This run uses the ASAP7 PDK with modified .lib files. The gates' delay, capacitance and power values were changed, so the results differ from those of the original ASAP7. The other PDK files (.lef, .gds, wire RC) are unchanged.

$ cat src/rtl/mult_sched_rr.sv
// -----------------------------------------------------------------------------
// mult_sched_rr
//
// Purpose
//   Round-robin scheduler sharing one digit-serial multiplier datapath among
//   R requesters. One request is granted at a time. Its operands are latched
//   and the datapath is cleared. B is then fed two bits per cycle, LSB digit
//   first, for CC cycles. The product is assembled from the datapath output
//   and returned on a valid/ready response channel.
//
// Ports
//   clk        clock, all state updates on the rising edge
//   rst        asynchronous, active-low reset
//   req_valid  [R]        request valid per requester
//   req_ready  [R]        one-hot accept pulse (combinational, IDLE only)
//   req_a      [R*N]      A operand of requester i at [i*N +: N]
//   req_b      [R*2CC]    B operand of requester i at [i*2CC +: 2CC]
//   rsp_valid             product available
//   rsp_ready             consumer accepts the product
//   rsp_id     [IDW]      requester that owns rsp_data
//   rsp_data   [N+2CC]    unsigned A*B
//   mult_clr              active-high clear of the datapath register
//   mult_a     [N]        datapath A input (zero outside RUN)
//   mult_b     [2]        datapath B digit (zero outside RUN)
//   mult_c     [2N]       datapath output, combinational within the cycle
//
// Configuration
//   MULT_SCHED_ZERO_BYPASS_EN : when defined, a grant with A==0 or B==0 goes
//   straight to DONE with a zero product and never touches the datapath.
// -----------------------------------------------------------------------------
module mult_sched_rr #(
    parameter int N  = 8,
    parameter int CC = 4,
    parameter int R  = 4,
    localparam int IDW = $clog2(R)
) (
    input  logic                clk,
    input  logic                rst,
    input  logic [R-1:0]        req_valid,
    output logic [R-1:0]        req_ready,
    input  logic [R*N-1:0]      req_a,
    input  logic [R*2*CC-1:0]   req_b,
    output logic                rsp_valid,
    input  logic                rsp_ready,
    output logic [IDW-1:0]      rsp_id,
    output logic [N+2*CC-1:0]   rsp_data,
    output logic                mult_clr,
    output logic [N-1:0]        mult_a,
    output logic [1:0]          mult_b,
    input  logic [2*N-1:0]      mult_c
);

    localparam int BW = 2 * CC;
    localparam int DW = N + BW;
    localparam int KW = (CC > 1) ? $clog2(CC) : 1;

    typedef enum logic [1:0] {
        S_IDLE,
        S_CLEAR,
        S_RUN,
        S_DONE
    } state_t;

    state_t          state_q, state_d;
    logic [IDW-1:0]  ptr_q,   ptr_d;
    logic [IDW-1:0]  id_q,    id_d;
    logic [N-1:0]    a_q,     a_d;
    logic [BW-1:0]   b_q,     b_d;
    logic [KW-1:0]   k_q,     k_d;
    logic [DW-1:0]   p_q,     p_d;

    logic            grant_vld;
    logic [IDW-1:0]  grant_idx;
    logic [IDW-1:0]  cand;

    // Only the top N+2 bits of the datapath output carry product digits.
    logic            unused_c_lo;
    assign unused_c_lo = ^mult_c[N-3:0];

    // Round-robin search: first set req_valid bit at or above ptr, wrapping.
    always_comb begin
        grant_vld = 1'b0;
        grant_idx = '0;
        cand      = '0;
        for (int i = 0; i < R; i++) begin
            cand = IDW'((int'(ptr_q) + i) % R);
            if (!grant_vld && req_valid[cand]) begin
                grant_vld = 1'b1;
                grant_idx = cand;
            end
        end
    end

    always_comb begin
        // NOTE: every output and next-state value gets a default first, so no
        // path through the case statement can leave one unassigned (no latches).
        state_d   = state_q;
        ptr_d     = ptr_q;
        id_d      = id_q;
        a_d       = a_q;
        b_d       = b_q;
        k_d       = k_q;
        p_d       = p_q;
        req_ready = '0;
        rsp_valid = 1'b0;
        mult_clr  = 1'b1;
        mult_a    = '0;
        mult_b    = '0;

        case (state_q)
            S_IDLE: begin
                // req_ready is combinational, so keep it quiet while reset is held.
                if (grant_vld && rst) begin
                    req_ready[grant_idx] = 1'b1;
                    a_d     = req_a[grant_idx*N +: N];
                    b_d     = req_b[grant_idx*BW +: BW];
                    id_d    = grant_idx;
                    ptr_d   = IDW'((int'(grant_idx) + 1) % R);
                    state_d = S_CLEAR;
`ifdef MULT_SCHED_ZERO_BYPASS_EN
                    if (req_a[grant_idx*N +: N] == '0 || req_b[grant_idx*BW +: BW] == '0) begin
                        p_d     = '0;
                        state_d = S_DONE;
                    end
`endif
                end
            end

            S_CLEAR: begin
                k_d     = '0;
                state_d = S_RUN;
            end

            S_RUN: begin
                mult_clr = 1'b0;
                mult_a   = a_q;
                mult_b   = b_q[2*k_q +: 2];
                if (k_q == KW'(CC - 1)) begin
                    // Last digit: the datapath now holds every remaining upper bit.
                    p_d[DW-1:BW-2] = mult_c[2*N-1:N-2];
                    state_d        = S_DONE;
                end else begin
                    // Bits N-1:N-2 of the shifted accumulator are final product digit k.
                    p_d[2*k_q +: 2] = mult_c[N-1:N-2];
                    k_d             = k_q + KW'(1);
                end
            end

            S_DONE: begin
                rsp_valid = 1'b1;
                if (rsp_ready) begin
                    state_d = S_IDLE;
                end
            end

            default: begin
                state_d = S_IDLE;
            end
        endcase
    end

    // NOTE: sequential state uses non-blocking assignments only, so every flop
    // samples the pre-edge value regardless of statement order.
    always_ff @(posedge clk or negedge rst) begin
        if (!rst) begin
            state_q <= S_IDLE;
            ptr_q   <= '0;
            id_q    <= '0;
            a_q     <= '0;
            b_q     <= '0;
            k_q     <= '0;
            p_q     <= '0;
        end else begin
            state_q <= state_d;
            ptr_q   <= ptr_d;
            id_q    <= id_d;
            a_q     <= a_d;
            b_q     <= b_d;
            k_q     <= k_d;
            p_q     <= p_d;
        end
    end

    assign rsp_id   = id_q;
    assign rsp_data = p_q;

endmodule
$ cat config.mk
export PLATFORM = asap7
export DESIGN_NAME = mult_sched_rr
export DESIGN_NICKNAME = d
export VERILOG_FILES = /design/src/rtl/mult_sched_rr.sv
export SDC_FILE = /design/constraint.sdc
export NUM_CORES = 1
export LEC_CHECK = 0
export BUFFER_PORTS_ARGS = -buffer_cell BUFx4_ASAP7_75t_R
export CAP_MARGIN = 30
export CELL_PAD_IN_SITES_DETAIL_PLACEMENT = 1
export CELL_PAD_IN_SITES_GLOBAL_PLACEMENT = 1
export CORE_AREA = 0.8 0.8 10.9 11.1
export CORNER = TC
export DETAILED_ROUTE_END_ITERATION = 7
export DIE_AREA = 0 0 11.7 11.9
export PLACE_DENSITY = 0.92
export SYNTH_ARGS = -nofsm -noshare
export SYNTH_HDL_FRONTEND = slang
export SYNTH_SLANG_ARGS = --single-unit
export TC_NLDM_LIB_FILES = /design/modified/asap7sc7p5t_AO_RVT_TT_nldm_211120.lib /design/modified/asap7sc7p5t_INVBUF_RVT_TT_nldm_220122.lib /design/modified/asap7sc7p5t_OA_RVT_TT_nldm_211120.lib /design/modified/asap7sc7p5t_SIMPLE_RVT_TT_nldm_211120.lib /design/modified/asap7sc7p5t_SEQ_RVT_TT_nldm_220123.lib
$ cat constraint.sdc
# times in ps, capacitances in fF
create_clock -name clk -period 230 [get_ports clk]
set_input_delay 34.5 -clock clk [delete_from_list [all_inputs] [get_ports clk]]
set_output_delay 34.5 -clock clk [all_outputs]
set_load 2 [all_outputs]
$ cat asap7_excerpts/config.mk
# Excerpt of asap7/config.mk
# A value set with ?= is a default, which the design's own settings replace.
export DONT_USE_CELLS          = *x1p*_ASAP7* *xp*_ASAP7*
export DONT_USE_CELLS          += SDF* ICG*
export IO_PLACER_H             ?= M4
export IO_PLACER_V             ?= M5
export MIN_ROUTING_LAYER       ?= M2
export MIN_CLK_ROUTING_LAYER   ?= M4
export MAX_ROUTING_LAYER       ?= M7
$ cat asap7_excerpts/tech.lef
# Excerpt of asap7/lef/asap7_tech_1x_201209.lef
LAYER M2
  TYPE ROUTING ;
  DIRECTION HORIZONTAL ;
  WIDTH 0.018 ;
  PITCH 0.045 0.036 ;
END M2
LAYER M3
  TYPE ROUTING ;
  DIRECTION VERTICAL ;
  PITCH 0.036 ;
  WIDTH 0.018 ;
END M3
LAYER M4
  TYPE ROUTING ;
  DIRECTION HORIZONTAL ;
  PITCH 0.048 ;
  WIDTH 0.024 ;
END M4
LAYER M5
  TYPE ROUTING ;
  DIRECTION VERTICAL ;
  PITCH 0.048 ;
  WIDTH 0.024 ;
END M5
LAYER M6
  TYPE ROUTING ;
  DIRECTION HORIZONTAL ;
  PITCH 0.064 ;
  WIDTH 0.032 ;
END M6
LAYER M7
  TYPE ROUTING ;
  DIRECTION VERTICAL ;
  PITCH 0.064 ;
  WIDTH 0.032 ;
  TYPE ROUTING ;
  DIRECTION VERTICAL ;
END M7
# Excerpt of asap7/lef/asap7sc7p5t_28_R_1x_220121a.lef
SITE asap7sc7p5t
  CLASS CORE ;
  SIZE 0.054 BY 0.270 ;
END asap7sc7p5t
$ cat asap7_excerpts/setRC.tcl
# Excerpt of asap7/setRC.tcl
# Resistance in kohm and capacitance in fF, per um of wire. Final timing uses extracted values instead.
set_layer_rc -layer M2 -resistance 4.62311E-02 -capacitance 1.84542E-01
set_layer_rc -layer M3 -resistance 3.63251E-02 -capacitance 1.53955E-01
set_layer_rc -layer M4 -resistance 2.03083E-02 -capacitance 1.89434E-01
set_layer_rc -layer M5 -resistance 1.93005E-02 -capacitance 1.71593E-01
set_layer_rc -layer M6 -resistance 1.18619E-02 -capacitance 1.76146E-01
set_layer_rc -layer M7 -resistance 1.25311E-02 -capacitance 1.47030E-01
set_wire_rc -signal -resistance 3.23151E-02 -capacitance 1.73323E-01
set_wire_rc -clock -resistance 5.13971E-02 -capacitance 1.44549E-01
$ cat asap7_excerpts/modified/cells.lib
/* Modified .lib (not the original ASAP7 values) */
/* Excerpt of the modified library that the flow read. Cells: for some kinds of gate, the type with
   the most instances after synthesis (run 1). It also covers part of the worst setup path after
   synthesis (run 1). Delay tables are given for some arcs of that path, cut to the rows and columns
   near its slews and loads. Where several tables fit an arc's edges, the slowest sets its delay;
   tables that set no delay on this path are left out. The other tables are samples, cut to their
   first index points. All files have the units and conditions of the first. Everything else is left
   out. */
/* /design/modified/asap7sc7p5t_AO_RVT_TT_nldm_211120.lib (modified) */
library (asap7sc7p5t_AO_RVT_TT_nldm_211120) {
  delay_model : table_lookup;
  capacitive_load_unit (1,ff);
  leakage_power_unit : "1pW";
  time_unit : "1ps";
  voltage_unit : "1V";
  nom_voltage : 0.7;
  lu_table_template (delay_template_7x7_x1) {
    variable_1 : input_net_transition;
    variable_2 : total_output_net_capacitance;
  }
  power_lut_template (power_template_7x7_x1) {
    variable_1 : input_transition_time;
    variable_2 : total_output_net_capacitance;
  }
  cell (AO21x1_ASAP7_75t_R) {
    area : 0.08748;
    leakage_power () {
      value : 245.093;
    }
    pin (Y) {
      direction : output;
      function : "(A1 * A2) + (B)";
      max_capacitance : 46.08;
      timing () {
        related_pin : "B";
        timing_sense : positive_unate;
        timing_type : combinational;
        when : "(!A1 * A2)";
        cell_fall (delay_template_7x7_x1) {
          index_1 ("20, 40, 80");
          index_2 ("1.44, 2.88, 5.76");
          values ( \
            "17.1421, 20.4109, 26.4155", \
            "19.8866, 23.2085, 29.2434", \
            "23.8252, 27.2514, 33.3776" \
          );
        }
      }
      internal_power () {
        related_pin : "B";
        when : "(!A1 * !A2)";
        rise_power (power_template_7x7_x1) {
          index_1 ("5, 10, 20");
          index_2 ("0.72, 1.44, 2.88");
          values ( \
            "0.0788362, 0.0819983, 0.0845871", \
            "0.0755914, 0.0785749, 0.0812588", \
            "0.0724121, 0.0749266, 0.0783136" \
          );
        }
      }
    }
    pin (A1) {
      direction : input;
      capacitance : 0.578266;
    }
    pin (A2) {
      direction : input;
      capacitance : 0.592821;
    }
    pin (B) {
      direction : input;
      capacitance : 0.593566;
    }
  }
}
/* /design/modified/asap7sc7p5t_INVBUF_RVT_TT_nldm_220122.lib (modified) */
library (asap7sc7p5t_INVBUF_RVT_TT_nldm_211120) {
  lu_table_template (delay_template_7x7_x1) {
    variable_1 : input_net_transition;
    variable_2 : total_output_net_capacitance;
  }
  cell (BUFx2_ASAP7_75t_R) {
    area : 0.0729;
    leakage_power () {
      value : 290.587;
    }
    pin (Y) {
      direction : output;
      function : "A";
      max_capacitance : 92.16;
    }
    pin (A) {
      direction : input;
      capacitance : 0.625106;
    }
  }
  cell (BUFx3_ASAP7_75t_R) {
    area : 0.08748;
    pin (Y) {
      direction : output;
      function : "A";
      max_capacitance : 92.16;
      timing () {
        related_pin : "A";
        timing_sense : positive_unate;
        timing_type : combinational;
        cell_rise (delay_template_7x7_x1) {
          index_1 ("10, 20, 40");
          index_2 ("5.76, 11.52");
          values ( \
            "18.7402, 24.9692", \
            "21.2992, 27.4613", \
            "25.5403, 31.7801" \
          );
        }
      }
    }
    pin (A) {
      direction : input;
      capacitance : 0.73662;
    }
  }
  cell (INVx1_ASAP7_75t_R) {
    area : 0.04374;
    leakage_power () {
      value : 60.3674;
    }
    pin (Y) {
      direction : output;
      function : "!A";
      max_capacitance : 46.08;
      timing () {
        related_pin : "A";
        timing_sense : negative_unate;
        timing_type : combinational;
        cell_rise (delay_template_7x7_x1) {
          index_1 ("5, 10");
          index_2 ("0.72, 1.44, 2.88");
          values ( \
            "4.21336, 6.00316, 9.50105", \
            "5.30661, 7.0857, 10.5609" \
          );
        }
      }
    }
    pin (A) {
      direction : input;
      capacitance : 0.781109;
    }
  }
}
/* /design/modified/asap7sc7p5t_OA_RVT_TT_nldm_211120.lib (modified) */
library (asap7sc7p5t_OA_RVT_TT_nldm_211120) {
  lu_table_template (delay_template_7x7_x1) {
    variable_1 : input_net_transition;
    variable_2 : total_output_net_capacitance;
  }
  power_lut_template (power_template_7x7_x1) {
    variable_1 : input_transition_time;
    variable_2 : total_output_net_capacitance;
  }
  cell (OA211x2_ASAP7_75t_R) {
    area : 0.11664;
    leakage_power () {
      value : 326.399;
    }
    pin (Y) {
      direction : output;
      function : "(A1 * B * C) + (A2 * B * C)";
      max_capacitance : 92.16;
      internal_power () {
        related_pin : "C";
        when : "(!A1 * A2 * B)";
        rise_power (power_template_7x7_x1) {
          index_1 ("5, 10, 20");
          index_2 ("1.44, 2.88, 5.76");
          values ( \
            "0.160557, 0.165831, 0.172569", \
            "0.158875, 0.164268, 0.171469", \
            "0.157678, 0.162657, 0.169425" \
          );
        }
      }
    }
    pin (A1) {
      direction : input;
      capacitance : 0.429521;
    }
    pin (A2) {
      direction : input;
      capacitance : 0.454879;
    }
    pin (B) {
      direction : input;
      capacitance : 0.346555;
    }
    pin (C) {
      direction : input;
      capacitance : 0.35592;
    }
  }
  cell (OAI21x1_ASAP7_75t_R) {
    area : 0.11664;
    pin (Y) {
      direction : output;
      function : "(!A1 * !A2) + (!B)";
      max_capacitance : 46.08;
      timing () {
        related_pin : "A2";
        timing_sense : negative_unate;
        timing_type : combinational;
        cell_rise (delay_template_7x7_x1) {
          index_1 ("10, 20");
          index_2 ("5.76, 11.52");
          values ( \
            "18.5068, 31.657", \
            "20.0896, 33.2197" \
          );
        }
      }
    }
    pin (A1) {
      direction : input;
      capacitance : 0.978912;
    }
    pin (A2) {
      direction : input;
      capacitance : 0.838197;
    }
    pin (B) {
      direction : input;
      capacitance : 1.10061;
    }
  }
}
/* /design/modified/asap7sc7p5t_SIMPLE_RVT_TT_nldm_211120.lib (modified) */
library (asap7sc7p5t_SIMPLE_RVT_TT_nldm_211120) {
  lu_table_template (delay_template_7x7_x1) {
    variable_1 : input_net_transition;
    variable_2 : total_output_net_capacitance;
  }
  cell (AND3x1_ASAP7_75t_R) {
    area : 0.08748;
    leakage_power () {
      value : 151.14;
    }
    pin (Y) {
      direction : output;
      function : "(A * B * C)";
      max_capacitance : 46.08;
      timing () {
        related_pin : "B";
        timing_sense : positive_unate;
        timing_type : combinational;
        cell_rise (delay_template_7x7_x1) {
          index_1 ("10, 20, 40");
          index_2 ("1.44, 2.88, 5.76");
          values ( \
            "24.2201, 29.8339, 40.1231", \
            "26.1693, 31.7751, 42.0538", \
            "29.6678, 35.3591, 45.6995" \
          );
        }
      }
    }
    pin (A) {
      direction : input;
      capacitance : 0.642833;
    }
    pin (B) {
      direction : input;
      capacitance : 0.602786;
    }
    pin (C) {
      direction : input;
      capacitance : 0.601996;
    }
  }
  cell (NAND2x1_ASAP7_75t_R) {
    area : 0.08748;
    leakage_power () {
      value : 132.291;
    }
    pin (Y) {
      direction : output;
      function : "(!A) + (!B)";
      max_capacitance : 46.08;
      timing () {
        related_pin : "A";
        timing_sense : negative_unate;
        timing_type : combinational;
        cell_rise (delay_template_7x7_x1) {
          index_1 ("5, 10");
          index_2 ("0.72, 1.44");
          values ( \
            "5.39609, 6.93748", \
            "6.2881, 7.88008" \
          );
        }
      }
    }
    pin (A) {
      direction : input;
      capacitance : 1.16842;
    }
    pin (B) {
      direction : input;
      capacitance : 1.16859;
    }
  }
  cell (NOR2x1_ASAP7_75t_R) {
    area : 0.08748;
    leakage_power () {
      value : 123.094;
    }
    pin (Y) {
      direction : output;
      function : "(!A * !B)";
      max_capacitance : 46.08;
      timing () {
        related_pin : "A";
        timing_sense : negative_unate;
        timing_type : combinational;
        cell_rise (delay_template_7x7_x1) {
          index_1 ("5, 10, 20");
          index_2 ("0.72, 1.44");
          values ( \
            "4.65307, 6.05968", \
            "5.40691, 6.82462", \
            "6.60378, 8.18133" \
          );
        }
      }
    }
    pin (A) {
      direction : input;
      capacitance : 0.851156;
    }
    pin (B) {
      direction : input;
      capacitance : 0.864603;
    }
  }
  cell (OR3x1_ASAP7_75t_R) {
    area : 0.08748;
    leakage_power () {
      value : 185.719;
    }
    pin (Y) {
      direction : output;
      function : "(A) + (B) + (C)";
      max_capacitance : 46.08;
      timing () {
        related_pin : "A";
        timing_sense : positive_unate;
        timing_type : combinational;
        cell_rise (delay_template_7x7_x1) {
          index_1 ("5, 10, 20");
          index_2 ("0.72, 1.44");
          values ( \
            "9.0472, 11.1282", \
            "10.1867, 12.2637", \
            "12.1417, 14.2238" \
          );
        }
      }
    }
    pin (A) {
      direction : input;
      capacitance : 0.715726;
    }
    pin (B) {
      direction : input;
      capacitance : 0.669205;
    }
    pin (C) {
      direction : input;
      capacitance : 0.669551;
    }
  }
  cell (TIEHIx1_ASAP7_75t_R) {
    area : 0.04374;
    leakage_power () {
      value : 1.97287;
    }
    pin (H) {
      direction : output;
      function : "1";
    }
  }
  cell (XNOR2x2_ASAP7_75t_R) {
    area : 0.16038;
    leakage_power () {
      value : 352.44;
    }
    pin (Y) {
      direction : output;
      function : "(A * B) + (!A * !B)";
      max_capacitance : 92.16;
      timing () {
        related_pin : "A";
        timing_sense : positive_unate;
        timing_type : combinational;
        when : "B";
        cell_rise (delay_template_7x7_x1) {
          index_1 ("5, 10");
          index_2 ("1.44, 2.88");
          values ( \
            "18.5456, 21.6754", \
            "19.5234, 22.6529" \
          );
        }
      }
    }
    pin (A) {
      direction : input;
      capacitance : 1.11855;
    }
    pin (B) {
      direction : input;
      capacitance : 1.0814;
    }
  }
}
/* /design/modified/asap7sc7p5t_SEQ_RVT_TT_nldm_220123.lib (modified) */
library (asap7sc7p5t_SEQ_RVT_TT_nldm_220123) {
  lu_table_template (delay_template_7x7) {
    variable_1 : input_net_transition;
    variable_2 : total_output_net_capacitance;
  }
  power_lut_template (passive_power_template_7x1) {
    variable_1 : input_transition_time;
  }
  cell (DFFASRHQNx1_ASAP7_75t_R) {
    area : 0.37908;
    leakage_power () {
      value : 415.519;
    }
    pin (QN) {
      direction : output;
      function : "IQN";
      max_capacitance : 46.08;
      timing () {
        related_pin : "CLK";
        timing_sense : non_unate;
        timing_type : rising_edge;
        cell_fall (delay_template_7x7) {
          index_1 ("5, 10, 20");
          index_2 ("2.88, 5.76");
          values ( \
            "59.8223, 71.7743", \
            "61.3614, 73.3133", \
            "64.3525, 76.3066" \
          );
        }
      }
    }
    pin (CLK) {
      direction : input;
      capacitance : 0.536963;
      internal_power () {
        when : "(!D * !RESETN * !SETN * !QN)";
        rise_power (passive_power_template_7x1) {
          index_1 ("5, 10");
          values ( \
            "0.352458, 0.348623" \
          );
        }
      }
    }
    pin (D) {
      direction : input;
      capacitance : 0.651548;
    }
    pin (RESETN) {
      direction : input;
      capacitance : 0.858156;
    }
    pin (SETN) {
      direction : input;
      capacitance : 1.25216;
    }
    ff (IQN,IQNN) {
      clear : "!SETN";
      clocked_on : "CLK";
      next_state : "!D";
      preset : "!RESETN";
    }
  }
}
# results with the modified .lib
The excerpt's cells in the synthesized netlist (run 1):

Instances and area
* INVx1: number 41, total area 1.793 µm²
* DFFASRHQNx1: number 40, total area 15.163 µm²
* AO21x1: number 40, total area 3.499 µm²
* OA211x2: number 37, total area 4.316 µm²
* NAND2x1: number 19, total area 1.662 µm²
* AND3x1: number 16, total area 1.400 µm²
* BUFx2: number 15, total area 1.094 µm²
* BUFx3: number 5, total area 0.437 µm²
* NOR2x1: number 4, total area 0.350 µm²
* OAI21x1: number 3, total area 0.350 µm²
* OR3x1: number 3, total area 0.262 µm²
* XNOR2x2: number 1, total area 0.160 µm²
* TIEHIx1: number 1, total area 0.044 µm²
* other types (16): number 57, total area 7.319 µm²
* total: number 282, total area 37.850 µm²

Cell delays on the worst setup path before layout (run 1):

OpenSTA, ideal clock, no wires.

* path type: register to output
* clock arrival at the launching flip-flop: 0.0 ps

Arc by arc
* DFFASRHQNx1: timing arc CLK to QN, edges rise to fall, input slew 0.0 ps, load capacitance 3.62 fF, arc delay 61.3 ps, arrival at the output 61.3 ps
* AO21x1: timing arc B to Y, edges fall to fall, input slew 38.1 ps, load capacitance 4.08 fF, arc delay 25.5 ps, arrival at the output 86.8 ps
* OAI21x1: timing arc A2 to Y, edges fall to rise, input slew 19.7 ps, load capacitance 6.26 fF, arc delay 21.2 ps, arrival at the output 108.0 ps
* BUFx3: timing arc A to Y, edges rise to rise, input slew 35.9 ps, load capacitance 6.52 fF, arc delay 25.5 ps, arrival at the output 133.5 ps
* AND3x1: timing arc B to Y, edges rise to rise, input slew 18.7 ps, load capacitance 2.00 fF, arc delay 28.1 ps, arrival at the output 161.6 ps

* data arrival time: 161.6 ps
* required time: 195.5 ps
* slack: 33.9 ps

# results with the modified .lib
==> results of run 1 <==
[area by class of cell]
class / instances / area share, %
multi-input cells: 174 / 34.2
repair buffers: 149 / 27.0
flip-flops and latches: 40 / 27.0
well taps: 76 / 3.94
inverters: 44 / 3.53
tie cells: 40 / 3.11
clock buffers: 6 / 0.959
clock inverters: 2 / 0.207
[per-layer routing]
metal  up-vias  track usage [%]  share of wire (%)
M3         251             17.4                 49
M5           0             2.88                4.8
M2        1861             18.1                 35
M7           -                0                  0
M6           0                0                  0
M1        1316                -                  -
M4          61             3.30                 11
[final timing paths]
check | start | end | slack, ps | cells after the start
max | ptr_q[1]$_DFFE_PN0P_ | req_ready[1] | -22 | 6
min | rsp_ready | state_q[1]$_DFFE_PN0P_ | 6 | 3
max reg2reg | ptr_q[1]$_DFFE_PN0P_ | b_q[6]$_DFFE_PN0P_ | 3 | 8
min reg2reg | rsp_id[0]$_DFFE_PN0P_ | rsp_id[0]$_DFFE_PN0P_ | 45 | 1
max in group asynchronous | rst | state_q[1]$_DFFE_PN0P_ | 182 | 2
min in group asynchronous | rst | k_q[1]$_DFFE_PN0P_ | 21 | 2
[timing repair]
action	in CTS	in global routing
setup endpoints to repair	14	27
setup buffers	11	2
gates cloned	0	1
resized for setup	6	24
hold buffers	4	7
endpoints found under the hold margin	4	10
pin swaps	6	3
[kinds of logic (layout without fill, tap and decap cells)]
family          after synthesis  count (layout)  share of synthesized area, %
compound gates              123             123                          36.7
buf+inv                      67             201                          10.3
simple gates                 50              50                          12.4
flops                        40              40                          40.1
other cells                   1              40                         0.116
xor+xnor                      1               1                         0.424
[cell usage after synthesis, drive strengths merged]
master,n
OA21,21
OA211,37
AOI21,2
OR3,3
NOR2,4
OR4,1
OR2,1
XNOR2,1
DFFASRHQN,40
AO21,41
NAND2,21
OAI21,3
AND3,17
OA222,16
AO221,2
TIEHI,1
INV,44
AO22,1
BUF,23
AND2,3
[worst reg2reg max path, stage delays in order (launching register included)]
cell	delay (ps)
DFFASRHQNx1_ASAP7_75t_R	72
BUFx3_ASAP7_75t_R	22
OAI21x1_ASAP7_75t_R	6
AO221x2_ASAP7_75t_R	25
OAI21x1_ASAP7_75t_R	8
BUFx3_ASAP7_75t_R	19
BUFx12f_ASAP7_75t_R	16
AO21x1_ASAP7_75t_R	26
OA222x2_ASAP7_75t_R	19
[metrics by stage]
stage	std cells	worst slack [ps]	instance area (um2)	total power [mW]
floorplan	321	33.9	39.6	1.23
global placement	498	26.5	52.4	1.45
detailed placement	498	24.0	52.4	1.47
CTS	521	-19.8	54.5	1.62
global route	531	-31.5	56.2	1.75
finish	531	-22.3	56.2	1.69
[state kept, by name (all words and copies together), names as in the netlist]
register,count
rsp_data,16
a_q,8
b_q,8
k_q,2
ptr_q,2
rsp_id,2
state_q,2
[report_power, final]
part / internal, mW / switching [mW]
registers: 0.483 / 0.0715
clock network: 0.0384 / 0.0763
logic: 0.559 / 0.460
total: 1.08 / 0.608
==> impl_results.html, run 1 <==
<table>
<tr><th>Metric</th><th>Value</th></tr>
<tr><th colspan="2">Status</th></tr>
<tr><td>Run status</td><td>complete, but fails checks</td></tr>
<tr><td>Failing checks</td><td>setup timing</td></tr>
<tr><th colspan="2">Synthesis</th></tr>
<tr><td>Top-area cell type share of the netlist area</td><td>around two fifths</td></tr>
<tr><td>Cell taking the most area after synthesis</td><td>DFFASRHQNx1_ASAP7_75t_R</td></tr>
<tr><td>Cells after Synth</td><td>282</td></tr>
<tr><td>Synthesized area per cell</td><td>around 0.13 um2</td></tr>
<tr><td>Post-synthesis sequential area ratio</td><td>between 40% and 50%</td></tr>
<tr><td>Register bit count reported by yosys</td><td>40</td></tr>
<tr><td>Netlist area before placement</td><td>37.9 um2</td></tr>
<tr><td>Distinct cell type count after synthesis</td><td>29</td></tr>
<tr><td>Top post-synthesis cells by area</td><td>DFFASRHQNx1_ASAP7_75t_R, OA211x2_ASAP7_75t_R, AO21x1_ASAP7_75t_R</td></tr>
<tr><td>Warnings from Yosys</td><td>1</td></tr>
<tr><th colspan="2">Clock tree</th></tr>
<tr><td>Clock buffers created by TritonCTS</td><td>5</td></tr>
<tr><td>Deepest clock path buffer count</td><td>2</td></tr>
<tr><td>Clock transition at the register clock pins on the worst setup and hold paths after CTS</td><td>34 ps</td></tr>
<tr><td>Maximum level of the CTS H-tree</td><td>2</td></tr>
<tr><td>Clock tree from TritonCTS</td><td>done</td></tr>
<tr><td>CTS Root Buffer Type</td><td>BUFx2_ASAP7_75t_R</td></tr>
<tr><td>Latest clock arrival within the worst-skew pair</td><td>around 45 ps</td></tr>
<tr><td>Number of clock sinks seen by CTS</td><td>40</td></tr>
<tr><th colspan="2">Die</th></tr>
<tr><td>Total Die Area</td><td>between 100 and 150 um2</td></tr>
<tr><td>Die Height</td><td>approximately 12 um</td></tr>
<tr><td>Effective utilization at floorplan</td><td>36.7%</td></tr>
<tr><td>Chip width</td><td>11.7 um</td></tr>
<tr><td>Count of boundary I/O pins</td><td>121</td></tr>
<tr><td>Row cnt</td><td>38</td></tr>
<tr><td>Placeable Area</td><td>between 100 and 150 um2</td></tr>
<tr><th colspan="2">STA</th></tr>
<tr><td>Setup Viol. Count Final</td><td>4</td></tr>
<tr><td>Clock Skew</td><td>around 4.8 ps</td></tr>
<tr><td>Highest achievable clock rate</td><td>around 4000 MHz</td></tr>
<tr><td>Max-slew headroom</td><td>65.9%</td></tr>
<tr><td>Actual transition at the worst max-transition pin</td><td>109 ps</td></tr>
<tr><td>RSZ-0062 raised after global routing</td><td>true</td></tr>
<tr><td>Minimum clock period</td><td>252 ps</td></tr>
<tr><td>Fin. Hold Viols</td><td>0</td></tr>
<tr><td>Total Neg Setup Slack</td><td>-82.8 ps</td></tr>
<tr><td>Final-layout worst hold slack</td><td>5.75 ps</td></tr>
<tr><td>Number of pins exceeding their max-slew limit in the final report</td><td>0</td></tr>
<tr><td>Setup WS post-layout</td><td>-22.3 ps</td></tr>
<tr><td>Period utilization</td><td>110%</td></tr>
<tr><th colspan="2">Place</th></tr>
<tr><td>Final RePlAce weighted congestion</td><td>0.568</td></tr>
<tr><td>Post-DP HPWL</td><td>757 um</td></tr>
<tr><td>Number of buffers added on ports</td><td>between 100 and 150</td></tr>
<tr><th colspan="2">Final layout</th></tr>
<tr><td>Most common cell after layout, fill and taps aside</td><td>BUFx4_ASAP7_75t_R</td></tr>
<tr><td># fillers</td><td>between 700 and 800</td></tr>
<tr><td>Synthesis-to-layout area growth</td><td>48.6%</td></tr>
<tr><td>Area of combinational cells with multiple inputs</td><td>19.3 um2</td></tr>
<tr><td>Post-route core utilization</td><td>54.6%</td></tr>
<tr><td>Post-layout net count</td><td>541</td></tr>
<tr><td>Fraction of layout cells with a size suffix above 1</td><td>54.7%</td></tr>
<tr><td>Commonest non-fill, non-tap cells in the layout</td><td>BUFx4_ASAP7_75t_R, INVx1_ASAP7_75t_R, AO21x1_ASAP7_75t_R, DFFASRHQNx1_ASAP7_75t_R, TIEHIx1_ASAP7_75t_R</td></tr>
<tr><td>Antenna diodes</td><td>0</td></tr>
<tr><td>Area taken by flip-flops and latches</td><td>between 15 and 20 um2</td></tr>
<tr><th colspan="2">GRT</th></tr>
<tr><td>Global-route usage over all layers</td><td>8.52%</td></tr>
<tr><td>Gr ovfl total</td><td>0</td></tr>
<tr><td>Maximum number of pins on one net before global-route repair</td><td>a little over 40</td></tr>
<tr><td>Vias in the first global route</td><td>3,377</td></tr>
<tr><td>Wire length of the first global-routing pass</td><td>1540 um</td></tr>
<tr><th colspan="2">Power and ir drop</th></tr>
<tr><td>Worst vdd rail ir drop</td><td>11,000 uV</td></tr>
<tr><td>Power density over the cells</td><td>between 30,000 and 40,000 nW/um2</td></tr>
<tr><td>Static leakage power</td><td>84.1 nW</td></tr>
<tr><th colspan="2">Route</th></tr>
<tr><td>Wirelength, routed</td><td>1000 um</td></tr>
<tr><td>Number of nets with antenna violations after detailed routing</td><td>0</td></tr>
<tr><td>Number of iterations in the first detailed-routing pass</td><td>4</td></tr>
<tr><td>Detailed-route via count</td><td>3,489</td></tr>
<tr><td>Number of vias per cell</td><td>6.57</td></tr>
<tr><td>First-iteration detailed-routing DRC count</td><td>98</td></tr>
<tr><td>Detailed-route DRC error count</td><td>0</td></tr>
<tr><td>Detail Route M4 WL</td><td>109 um</td></tr>
<tr><td>Routed wirelength normalized by instance count</td><td>roughly 1.9 um</td></tr>
<tr><td>Routed M2 length</td><td>around 360 um</td></tr>
<tr><td>Routed wl M3</td><td>489 um</td></tr>
<tr><th colspan="2">Critical path</th></tr>
<tr><td>Crit path cell chain</td><td>BUFx3, OAI21x1, AO221x2, OAI21x1, AND3x1, BUFx4f</td></tr>
<tr><td>Kind of cell adding the most delay to the critical path</td><td>flip-flops</td></tr>
<tr><td>Arrival time worst endpoint</td><td>218 ps</td></tr>
<tr><td>Worst setup EP type</td><td>output port</td></tr>
<tr><td>Critical Path Fanout Max</td><td>5</td></tr>
<tr><td>Number of buffers and inverters on the critical path</td><td>2</td></tr>
<tr><td>Endpoint required time on the critical path</td><td>approximately 200 ps</td></tr>
<tr><td>Worst path max stage delay</td><td>72 ps</td></tr>
<tr><td>CP max stage cell</td><td>DFFASRHQNx1_ASAP7_75t_R</td></tr>
<tr><td>Library cell appearing most often on the critical path</td><td>OAI21x1_ASAP7_75t_R</td></tr>
<tr><td>Worst Setup Start Kind</td><td>flop</td></tr>
<tr><td>Type of the setup path with the least slack</td><td>flop to output port</td></tr>
<tr><th colspan="2">Min path</th></tr>
<tr><td>HP Class</td><td>primary input to flop</td></tr>
<tr><th colspan="2">Run</th></tr>
<tr><td># Max-Cap Violations</td><td>0</td></tr>
</table>
Power figures use the tool's default switching activity.
==> run 2: changes to the inputs <==
- clock period: 230 -> 290 ps (I/O delays scaled with it)
# results with the modified .lib
==> run 2 against run 1 <==
The run now ends clean. Combinational power shrank 32%. Global-route usage shrank 0.34 points. Die area did not move. Sequential share of layout area increased by 1.8 points. Final area is 6.2% lower. First-iteration DRC count is 15% lower. Non-clock buffer count shrank 29.
==> impl_results.html, run 2 (synthesized netlist as in run 1, its figures left out) <==
<table>
<tr><th>Metric</th><th>Value</th></tr>
<tr><th colspan="2">Clock tree</th></tr>
<tr><td>Post-CTS setup-driven buffer insertion count</td><td>0</td></tr>
<tr><td>Deepest clock path buffer count</td><td>2</td></tr>
<tr><td>Post-cts hold buffer count</td><td>0</td></tr>
<tr><td>Maximum level of the CTS H-tree</td><td>2</td></tr>
<tr><td>Latest clock arrival within the worst-skew pair</td><td>43 ps</td></tr>
<tr><td>Clock tree from TritonCTS</td><td>done</td></tr>
<tr><td>CTS Root Buffer Type</td><td>BUFx2_ASAP7_75t_R</td></tr>
<tr><td>Clock transition at the register clock pins on the worst setup and hold paths after CTS</td><td>31 ps</td></tr>
<tr><td>Clock buffers created by TritonCTS</td><td>5</td></tr>
<tr><td>Number of clock sinks seen by CTS</td><td>40</td></tr>
<tr><td>Number of resized instances in the post-cts repair step</td><td>0</td></tr>
<tr><th colspan="2">GRT</th></tr>
<tr><td>Wire length of the first global-routing pass</td><td>1480 um</td></tr>
<tr><td>Global-route usage over all layers</td><td>8.18%</td></tr>
<tr><td>Vias in the first global route</td><td>3,167</td></tr>
<tr><td>Gr ovfl total</td><td>0</td></tr>
<tr><td>Maximum number of pins on one net before global-route repair</td><td>41</td></tr>
<tr><th colspan="2">STA</th></tr>
<tr><td>RSZ-0062 raised after global routing</td><td>false</td></tr>
<tr><td>Highest achievable clock rate</td><td>approximately 3600 MHz</td></tr>
<tr><td>Minimum clock period</td><td>277 ps</td></tr>
<tr><td>Max-slew headroom</td><td>approximately 60%</td></tr>
<tr><td>Total Neg Setup Slack</td><td>0 ps</td></tr>
<tr><td>Number of pins exceeding their max-slew limit in the final report</td><td>0</td></tr>
<tr><td>Fin. Hold Viols</td><td>0</td></tr>
<tr><td>Final-layout worst hold slack</td><td>5.33 ps</td></tr>
<tr><td>Actual transition at the worst max-transition pin</td><td>132 ps</td></tr>
<tr><td>Setup Viol. Count Final</td><td>0</td></tr>
<tr><td>Clock Skew</td><td>between 3 and 4 ps</td></tr>
<tr><td>Period utilization</td><td>95.5%</td></tr>
<tr><th colspan="2">Route</th></tr>
<tr><td>Number of vias per cell</td><td>6.61</td></tr>
<tr><td>First-iteration detailed-routing DRC count</td><td>83</td></tr>
<tr><td>Detail Route M4 WL</td><td>113 um</td></tr>
<tr><td>Routed M2 length</td><td>~330 um</td></tr>
<tr><td>Number of iterations in the first detailed-routing pass</td><td>4</td></tr>
<tr><td>Number of nets with antenna violations after detailed routing</td><td>0</td></tr>
<tr><td>Detailed-route DRC error count</td><td>0</td></tr>
<tr><td>Detailed-route via count</td><td>roughly 3,300</td></tr>
<tr><td>Routed wl M3</td><td>461 um</td></tr>
<tr><td>Max layer used</td><td>M5</td></tr>
<tr><td>Wirelength, routed</td><td>about 950 um</td></tr>
<tr><td>Routed wirelength normalized by instance count</td><td>about 1.9 um</td></tr>
<tr><th colspan="2">Critical path</th></tr>
<tr><td>Worst Setup Start Kind</td><td>flop</td></tr>
<tr><td>Arrival time worst endpoint</td><td>~230 ps</td></tr>
<tr><td>Worst setup EP type</td><td>output port</td></tr>
<tr><td>Critical Path Fanout Max</td><td>26</td></tr>
<tr><td>Type of the setup path with the least slack</td><td>flop to output port</td></tr>
<tr><td>Endpoint required time on the critical path</td><td>247 ps</td></tr>
<tr><th colspan="2">Die</th></tr>
<tr><td>Placeable Area</td><td>103 um2</td></tr>
<tr><td>Count of boundary I/O pins</td><td>between 100 and 150</td></tr>
<tr><td>Die Height</td><td>between 10 and 15 um</td></tr>
<tr><td>Chip width</td><td>~12 um</td></tr>
<tr><td>Row cnt</td><td>38</td></tr>
<tr><td>Total Die Area</td><td>139 um2</td></tr>
<tr><td>Effective utilization at floorplan</td><td>36.7%</td></tr>
<tr><th colspan="2">Final layout</th></tr>
<tr><td>Number of flip-flops in the largest register</td><td>16</td></tr>
<tr><td>Area of all placed cells without fillers</td><td>52.7 um2</td></tr>
<tr><td>Most common cell after layout, fill and taps aside</td><td>BUFx4_ASAP7_75t_R</td></tr>
<tr><td>Synthesis-to-layout area growth</td><td>39.3%</td></tr>
<tr><td>Fraction of layout cells with a size suffix above 1</td><td>between 50% and 60%</td></tr>
<tr><td>Post-layout net count</td><td>512</td></tr>
<tr><td>Commonest non-fill, non-tap cells in the layout</td><td>BUFx4_ASAP7_75t_R, INVx1_ASAP7_75t_R, AO21x1_ASAP7_75t_R, DFFASRHQNx1_ASAP7_75t_R, TIEHIx1_ASAP7_75t_R</td></tr>
<tr><td>Antenna diodes</td><td>0</td></tr>
<tr><th colspan="2">Power and ir drop</th></tr>
<tr><td>Total chip power</td><td>1.24 mW</td></tr>
<tr><td>Worst vdd rail ir drop</td><td>8050 uV</td></tr>
<tr><td>Static leakage power</td><td>74.8 nW</td></tr>
<tr><td>Power density over the cells</td><td>23,600 nW/um2</td></tr>
<tr><th colspan="2">Place</th></tr>
<tr><td>Cell area after placement</td><td>51.8 um2</td></tr>
<tr><td>Post-DP HPWL</td><td>752 um</td></tr>
<tr><td>Final RePlAce weighted congestion</td><td>between 0.5 and 0.6</td></tr>
<tr><td>Number of buffers added on ports</td><td>~110</td></tr>
<tr><th colspan="2">Min path</th></tr>
<tr><td>HP Class</td><td>primary input to flop</td></tr>
<tr><th colspan="2">Run</th></tr>
<tr><td># Max-Cap Violations</td><td>0</td></tr>
<tr><th colspan="2">Status</th></tr>
<tr><td>Run status</td><td>finished, final reports clean</td></tr>
</table>
## run 2: cell types whose count changed in the layout (fill, tap and decap cells not counted), sizes merged
cell / delta
BUF: -29
INV: -1
## run 2: per-layer routing
layer	track usage (%)	vias up
M4	3.01	60
M2	17.6	1737
M3	16.8	259
M6	0	0
M1	-	1257
M7	0	-
M5	2.64	0
## run 2: stage by stage
| stage | util, % | instances | setup slack (ps) |
|---|---|---|---|
| 2_1_floorplan | - | 321 | 84.9 |
| 3_3_place_gp | 50.3 | 492 | 52.5 |
| 3_5_place_dp | 50.3 | 492 | 46.8 |
| 4_1_cts | 51.0 | 499 | 4.22 |
| 5_1_grt | 51.2 | 501 | 2.20 |
| 6_report | 51.2 | 501 | 13.2 |
## run 2: path summary, 6_finish.rpt
check,from,end,slack [ps],cells after the start
setup reg to reg,state_q[1]$_DFFE_PN0P_,state_q[0]$_DFFE_PN0P_,42,6
setup / recovery,state_q[1]$_DFFE_PN0P_,req_ready[0],13,4
max in group asynchronous,rst,rsp_data[9]$_DFFE_PN0P_,232,2
hold / removal,rsp_ready,state_q[1]$_DFFE_PN0P_,5,2
min in group asynchronous,rst,b_q[6]$_DFFE_PN0P_,32,2
hold reg to reg,rsp_id[0]$_DFFE_PN0P_,rsp_id[0]$_DFFE_PN0P_,44,1
## run 2: area by class of cell
type,count,area [um2]
multi-input combinational,174,18.7
timing repair buffer,120,12.2
sequential,40,15.2
tap,76,2.22
clock buffer,6,0.685
inverter,44,1.97
clock inverter,1,0.0583
tie,40,1.75
fill,724,50.3
## run 2: report_power, final
| part | internal [mW] | total, mW | switching (mW) |
|---|---|---|---|
| Clock | 0.0414 | 0.100 | 0.0590 |
| Sequential | 0.383 | 0.450 | 0.0670 |
| Combinational | 0.369 | 0.693 | 0.324 |
## run 2: critical path, cell delays in order (launching register included)
cell and delay [ps]:
DFFASRHQNx1_ASAP7_75t_R 75, AND3x4_ASAP7_75t_R 33, AND2x4_ASAP7_75t_R 35, AND3x1_ASAP7_75t_R 26
BUFx4_ASAP7_75t_R 20
==> run 3: changes to the inputs <==
- RECOVER_POWER: unset -> 100
# results with the modified .lib
==> run 3 against run 2 <==
Sequential share of layout area increased by 0.064 points. Combinational power about the same. Critical path depth unchanged. Critical endpoint unchanged. Wire length increased by 0.32%. First-iteration DRC count increased by 6.0%. Die area unchanged.
==> impl_results.html, run 3 (synthesized netlist as in run 1, its figures left out) <==
<table>
<tr><th>Metric</th><th>Value</th></tr>
<tr><th colspan="2">Status</th></tr>
<tr><td>Run status</td><td>finished, final reports clean</td></tr>
<tr><th colspan="2">STA</th></tr>
<tr><td>Number of pins exceeding their max-slew limit in the final report</td><td>0</td></tr>
<tr><td>RSZ-0062 raised after global routing</td><td>false</td></tr>
<tr><td>Clock Skew</td><td>3.94 ps</td></tr>
<tr><td>Final-layout worst hold slack</td><td>~5.4 ps</td></tr>
<tr><td>Max-slew headroom</td><td>52.1%</td></tr>
<tr><td>Total Neg Setup Slack</td><td>0 ps</td></tr>
<tr><td>Period utilization</td><td>93.6%</td></tr>
<tr><td>Actual transition at the worst max-transition pin</td><td>153 ps</td></tr>
<tr><td>Setup WS post-layout</td><td>~19 ps</td></tr>
<tr><td>Minimum clock period</td><td>271 ps</td></tr>
<tr><td>Setup Viol. Count Final</td><td>0</td></tr>
<tr><td>Fin. Hold Viols</td><td>0</td></tr>
<tr><td>Highest achievable clock rate</td><td>roughly 3700 MHz</td></tr>
<tr><th colspan="2">Clock tree</th></tr>
<tr><td>Clock buffers created by TritonCTS</td><td>5</td></tr>
<tr><td>CTS Root Buffer Type</td><td>BUFx2_ASAP7_75t_R</td></tr>
<tr><td>Clock transition at the register clock pins on the worst setup and hold paths after CTS</td><td>approximately 31 ps</td></tr>
<tr><td>Deepest clock path buffer count</td><td>2</td></tr>
<tr><td>Number of clock sinks seen by CTS</td><td>40</td></tr>
<tr><td>Latest clock arrival within the worst-skew pair</td><td>43 ps</td></tr>
<tr><td>Maximum level of the CTS H-tree</td><td>2</td></tr>
<tr><td>Clock tree from TritonCTS</td><td>done</td></tr>
<tr><th colspan="2">Power and ir drop</th></tr>
<tr><td>Worst vdd rail ir drop</td><td>8020 uV</td></tr>
<tr><td>Part of the power in registers</td><td>36.2%</td></tr>
<tr><td>Portion of total power attributed to combinational logic</td><td>55.6%</td></tr>
<tr><td>Clock network power share</td><td>8.1%</td></tr>
<tr><td>Static leakage power</td><td>between 70 and 80 nW</td></tr>
<tr><td>Power density over the cells</td><td>23,600 nW/um2</td></tr>
<tr><td>Total chip power</td><td>around 1.2 mW</td></tr>
<tr><td>Net switching power</td><td>about 450 uW</td></tr>
<tr><td>Switching part of the total power</td><td>36.2%</td></tr>
<tr><td>Cell-internal power</td><td>792 uW</td></tr>
<tr><th colspan="2">Final layout</th></tr>
<tr><td>Post-layout net count</td><td>about 510</td></tr>
<tr><td># fillers</td><td>727</td></tr>
<tr><td>Commonest non-fill, non-tap cells in the layout</td><td>BUFx4_ASAP7_75t_R, INVx1_ASAP7_75t_R, AO21x1_ASAP7_75t_R, DFFASRHQNx1_ASAP7_75t_R, TIEHIx1_ASAP7_75t_R</td></tr>
<tr><td>Area of combinational cells with multiple inputs</td><td>around 19 um2</td></tr>
<tr><td>Synthesis-to-layout area growth</td><td>39.0%</td></tr>
<tr><td>Antenna diodes</td><td>0</td></tr>
<tr><td>Area of all placed cells without fillers</td><td>52.6 um2</td></tr>
<tr><td>Final cell count without fillers</td><td>501</td></tr>
<tr><td>Fraction of layout cells with a size suffix above 1</td><td>approximately 50%</td></tr>
<tr><td>Area taken by flip-flops and latches</td><td>15.2 um2</td></tr>
<tr><td>Most common cell after layout, fill and taps aside</td><td>BUFx4_ASAP7_75t_R</td></tr>
<tr><td>Number of flip-flops in the largest register</td><td>16</td></tr>
<tr><td>Post-route core utilization</td><td>51.1%</td></tr>
<tr><th colspan="2">GRT</th></tr>
<tr><td>Maximum number of pins on one net before global-route repair</td><td>41</td></tr>
<tr><td>M4 usage</td><td>3.01%</td></tr>
<tr><td>Gr ovfl total</td><td>0</td></tr>
<tr><td>Vias in the first global route</td><td>between 3,000 and 4,000</td></tr>
<tr><td>Most utilized layer in the global route result</td><td>M2</td></tr>
<tr><td>M3 Resource Use GR</td><td>16.8%</td></tr>
<tr><td>Global-route usage over all layers</td><td>8.18%</td></tr>
<tr><td>M2 usage</td><td>17.6%</td></tr>
<tr><td>Wire length of the first global-routing pass</td><td>1480 um</td></tr>
<tr><th colspan="2">Min path</th></tr>
<tr><td>HP Class</td><td>primary input to flop</td></tr>
<tr><th colspan="2">Place</th></tr>
<tr><td>Worst slack, placed</td><td>46.8 ps</td></tr>
<tr><td>Final RePlAce weighted congestion</td><td>roughly 0.58</td></tr>
<tr><td>Cell count after placement</td><td>a little under 500</td></tr>
<tr><td>Number of buffers added on ports</td><td>114</td></tr>
<tr><td>Cell area after placement</td><td>51.8 um2</td></tr>
<tr><td>Post-DP HPWL</td><td>752 um</td></tr>
<tr><th colspan="2">Route</th></tr>
<tr><td>Number of iterations in the first detailed-routing pass</td><td>3</td></tr>
<tr><td>Routed wirelength normalized by instance count</td><td>roughly 1.9 um</td></tr>
<tr><td>Number of nets with antenna violations after detailed routing</td><td>0</td></tr>
<tr><td>Detailed-route DRC error count</td><td>0</td></tr>
<tr><td>First-iteration detailed-routing DRC count</td><td>a little under 90</td></tr>
<tr><td>Detailed-route via count</td><td>3,297</td></tr>
<tr><td>Wirelength, routed</td><td>951 um</td></tr>
<tr><td>Number of vias per cell</td><td>6.58</td></tr>
<tr><th colspan="2">Critical path</th></tr>
<tr><td>Worst setup EP type</td><td>output port</td></tr>
<tr><td>CP max stage cell</td><td>DFFASRHQNx1_ASAP7_75t_R</td></tr>
<tr><td>Arrival time worst endpoint</td><td>228 ps</td></tr>
<tr><td>Endpoint required time on the critical path</td><td>247 ps</td></tr>
<tr><td>Critical Path Fanout Max</td><td>26</td></tr>
<tr><td>Type of the setup path with the least slack</td><td>flop to output port</td></tr>
<tr><td>Worst path max stage delay</td><td>72 ps</td></tr>
<tr><td>Crit path cell chain</td><td>AND3x4, AND2x4, AND3x1, BUFx4</td></tr>
<tr><td>Worst Setup Start Kind</td><td>flop</td></tr>
<tr><th colspan="2">Die</th></tr>
<tr><td>Row cnt</td><td>38</td></tr>
<tr><td>Placeable Area</td><td>103 um2</td></tr>
<tr><td>Chip width</td><td>around 12 um</td></tr>
<tr><td>Count of boundary I/O pins</td><td>121</td></tr>
<tr><td>Effective utilization at floorplan</td><td>36.7%</td></tr>
<tr><td>Total Die Area</td><td>139 um2</td></tr>
<tr><td>Die Height</td><td>11.9 um</td></tr>
<tr><th colspan="2">Run</th></tr>
<tr><td># Max-Cap Violations</td><td>0</td></tr>
</table>
-- run 3: changes by cell type in the layout (fill, tap and decap cells not counted) --
cell / previous run / this run
BUFx2_ASAP7_75t_R: 5 / 7
BUFx3_ASAP7_75t_R: 6 / 4
INVx1_ASAP7_75t_R: 41 / 43
INVx2_ASAP7_75t_R: 4 / 2
NAND2x1_ASAP7_75t_R: 19 / 20
NAND2x2_ASAP7_75t_R: 2 / 1
-- run 3: worst paths after layout --
path,startpoint,endpoint,slack (ps),depth (start not counted)
worst max register to register,state_q[1]$_DFFE_PN0P_,state_q[0]$_DFFE_PN0P_,30,6
worst min-delay path,rsp_ready,state_q[1]$_DFFE_PN0P_,5,2
max in group asynchronous,rst,rsp_data[9]$_DFFE_PN0P_,214,2
worst min register to register,rsp_id[0]$_DFFE_PN0P_,rsp_id[0]$_DFFE_PN0P_,44,1
min in group asynchronous,rst,b_q[6]$_DFFE_PN0P_,47,2
worst max-delay path,state_q[1]$_DFFE_PN0P_,req_ready[0],19,4
-- run 3: timing repair --
item,in CTS,in global routing
resized for setup,0,0
hold endpoints to repair,0,0
hold buffers,0,0
setup buffers,0,2
endpoints found under the setup margin,0,4
-- run 3: layer usage --
layer  part of all wire (%)  routed length (um)  up-vias
M3                       49                 462      239
M1                        -                   -     1257
M2                       35                 334     1743
M6                        0                   0        0
M4                       11                 103       58
M5                      5.3                  50        0
M7                        0                   0        -
-- run 3: area by class of cell --
class                           instances  share of cell area, %
Sequential cell                        40                   28.8
Multi-Input combinational cell        174                   35.5
Inverter                               44                   3.69
Tap cell                               76                   4.21
Tie cell                               40                   3.33
Clock inverter                          1                  0.111
Clock buffer                            6                   1.30
Timing Repair Buffer                  120                   23.1
-- run 3: critical path, delay by kind of cell, from the launching register on --
family | cells | cell delay, ps
buffers and inverters | 1 | 20
flip-flops | 1 | 72
AND/OR/NAND/NOR | 3 | 91
-- run 3: power by group through the flow --
stage | clock, mW | sequential, mW | combinational (mW)
floorplan | 0 | 0.444 | 0.530
global placement | 0 | 0.459 | 0.674
detailed placement | 0 | 0.463 | 0.685
CTS | 0.102 | 0.455 | 0.686
global route | 0.107 | 0.455 | 0.724
finish | 0.101 | 0.450 | 0.691
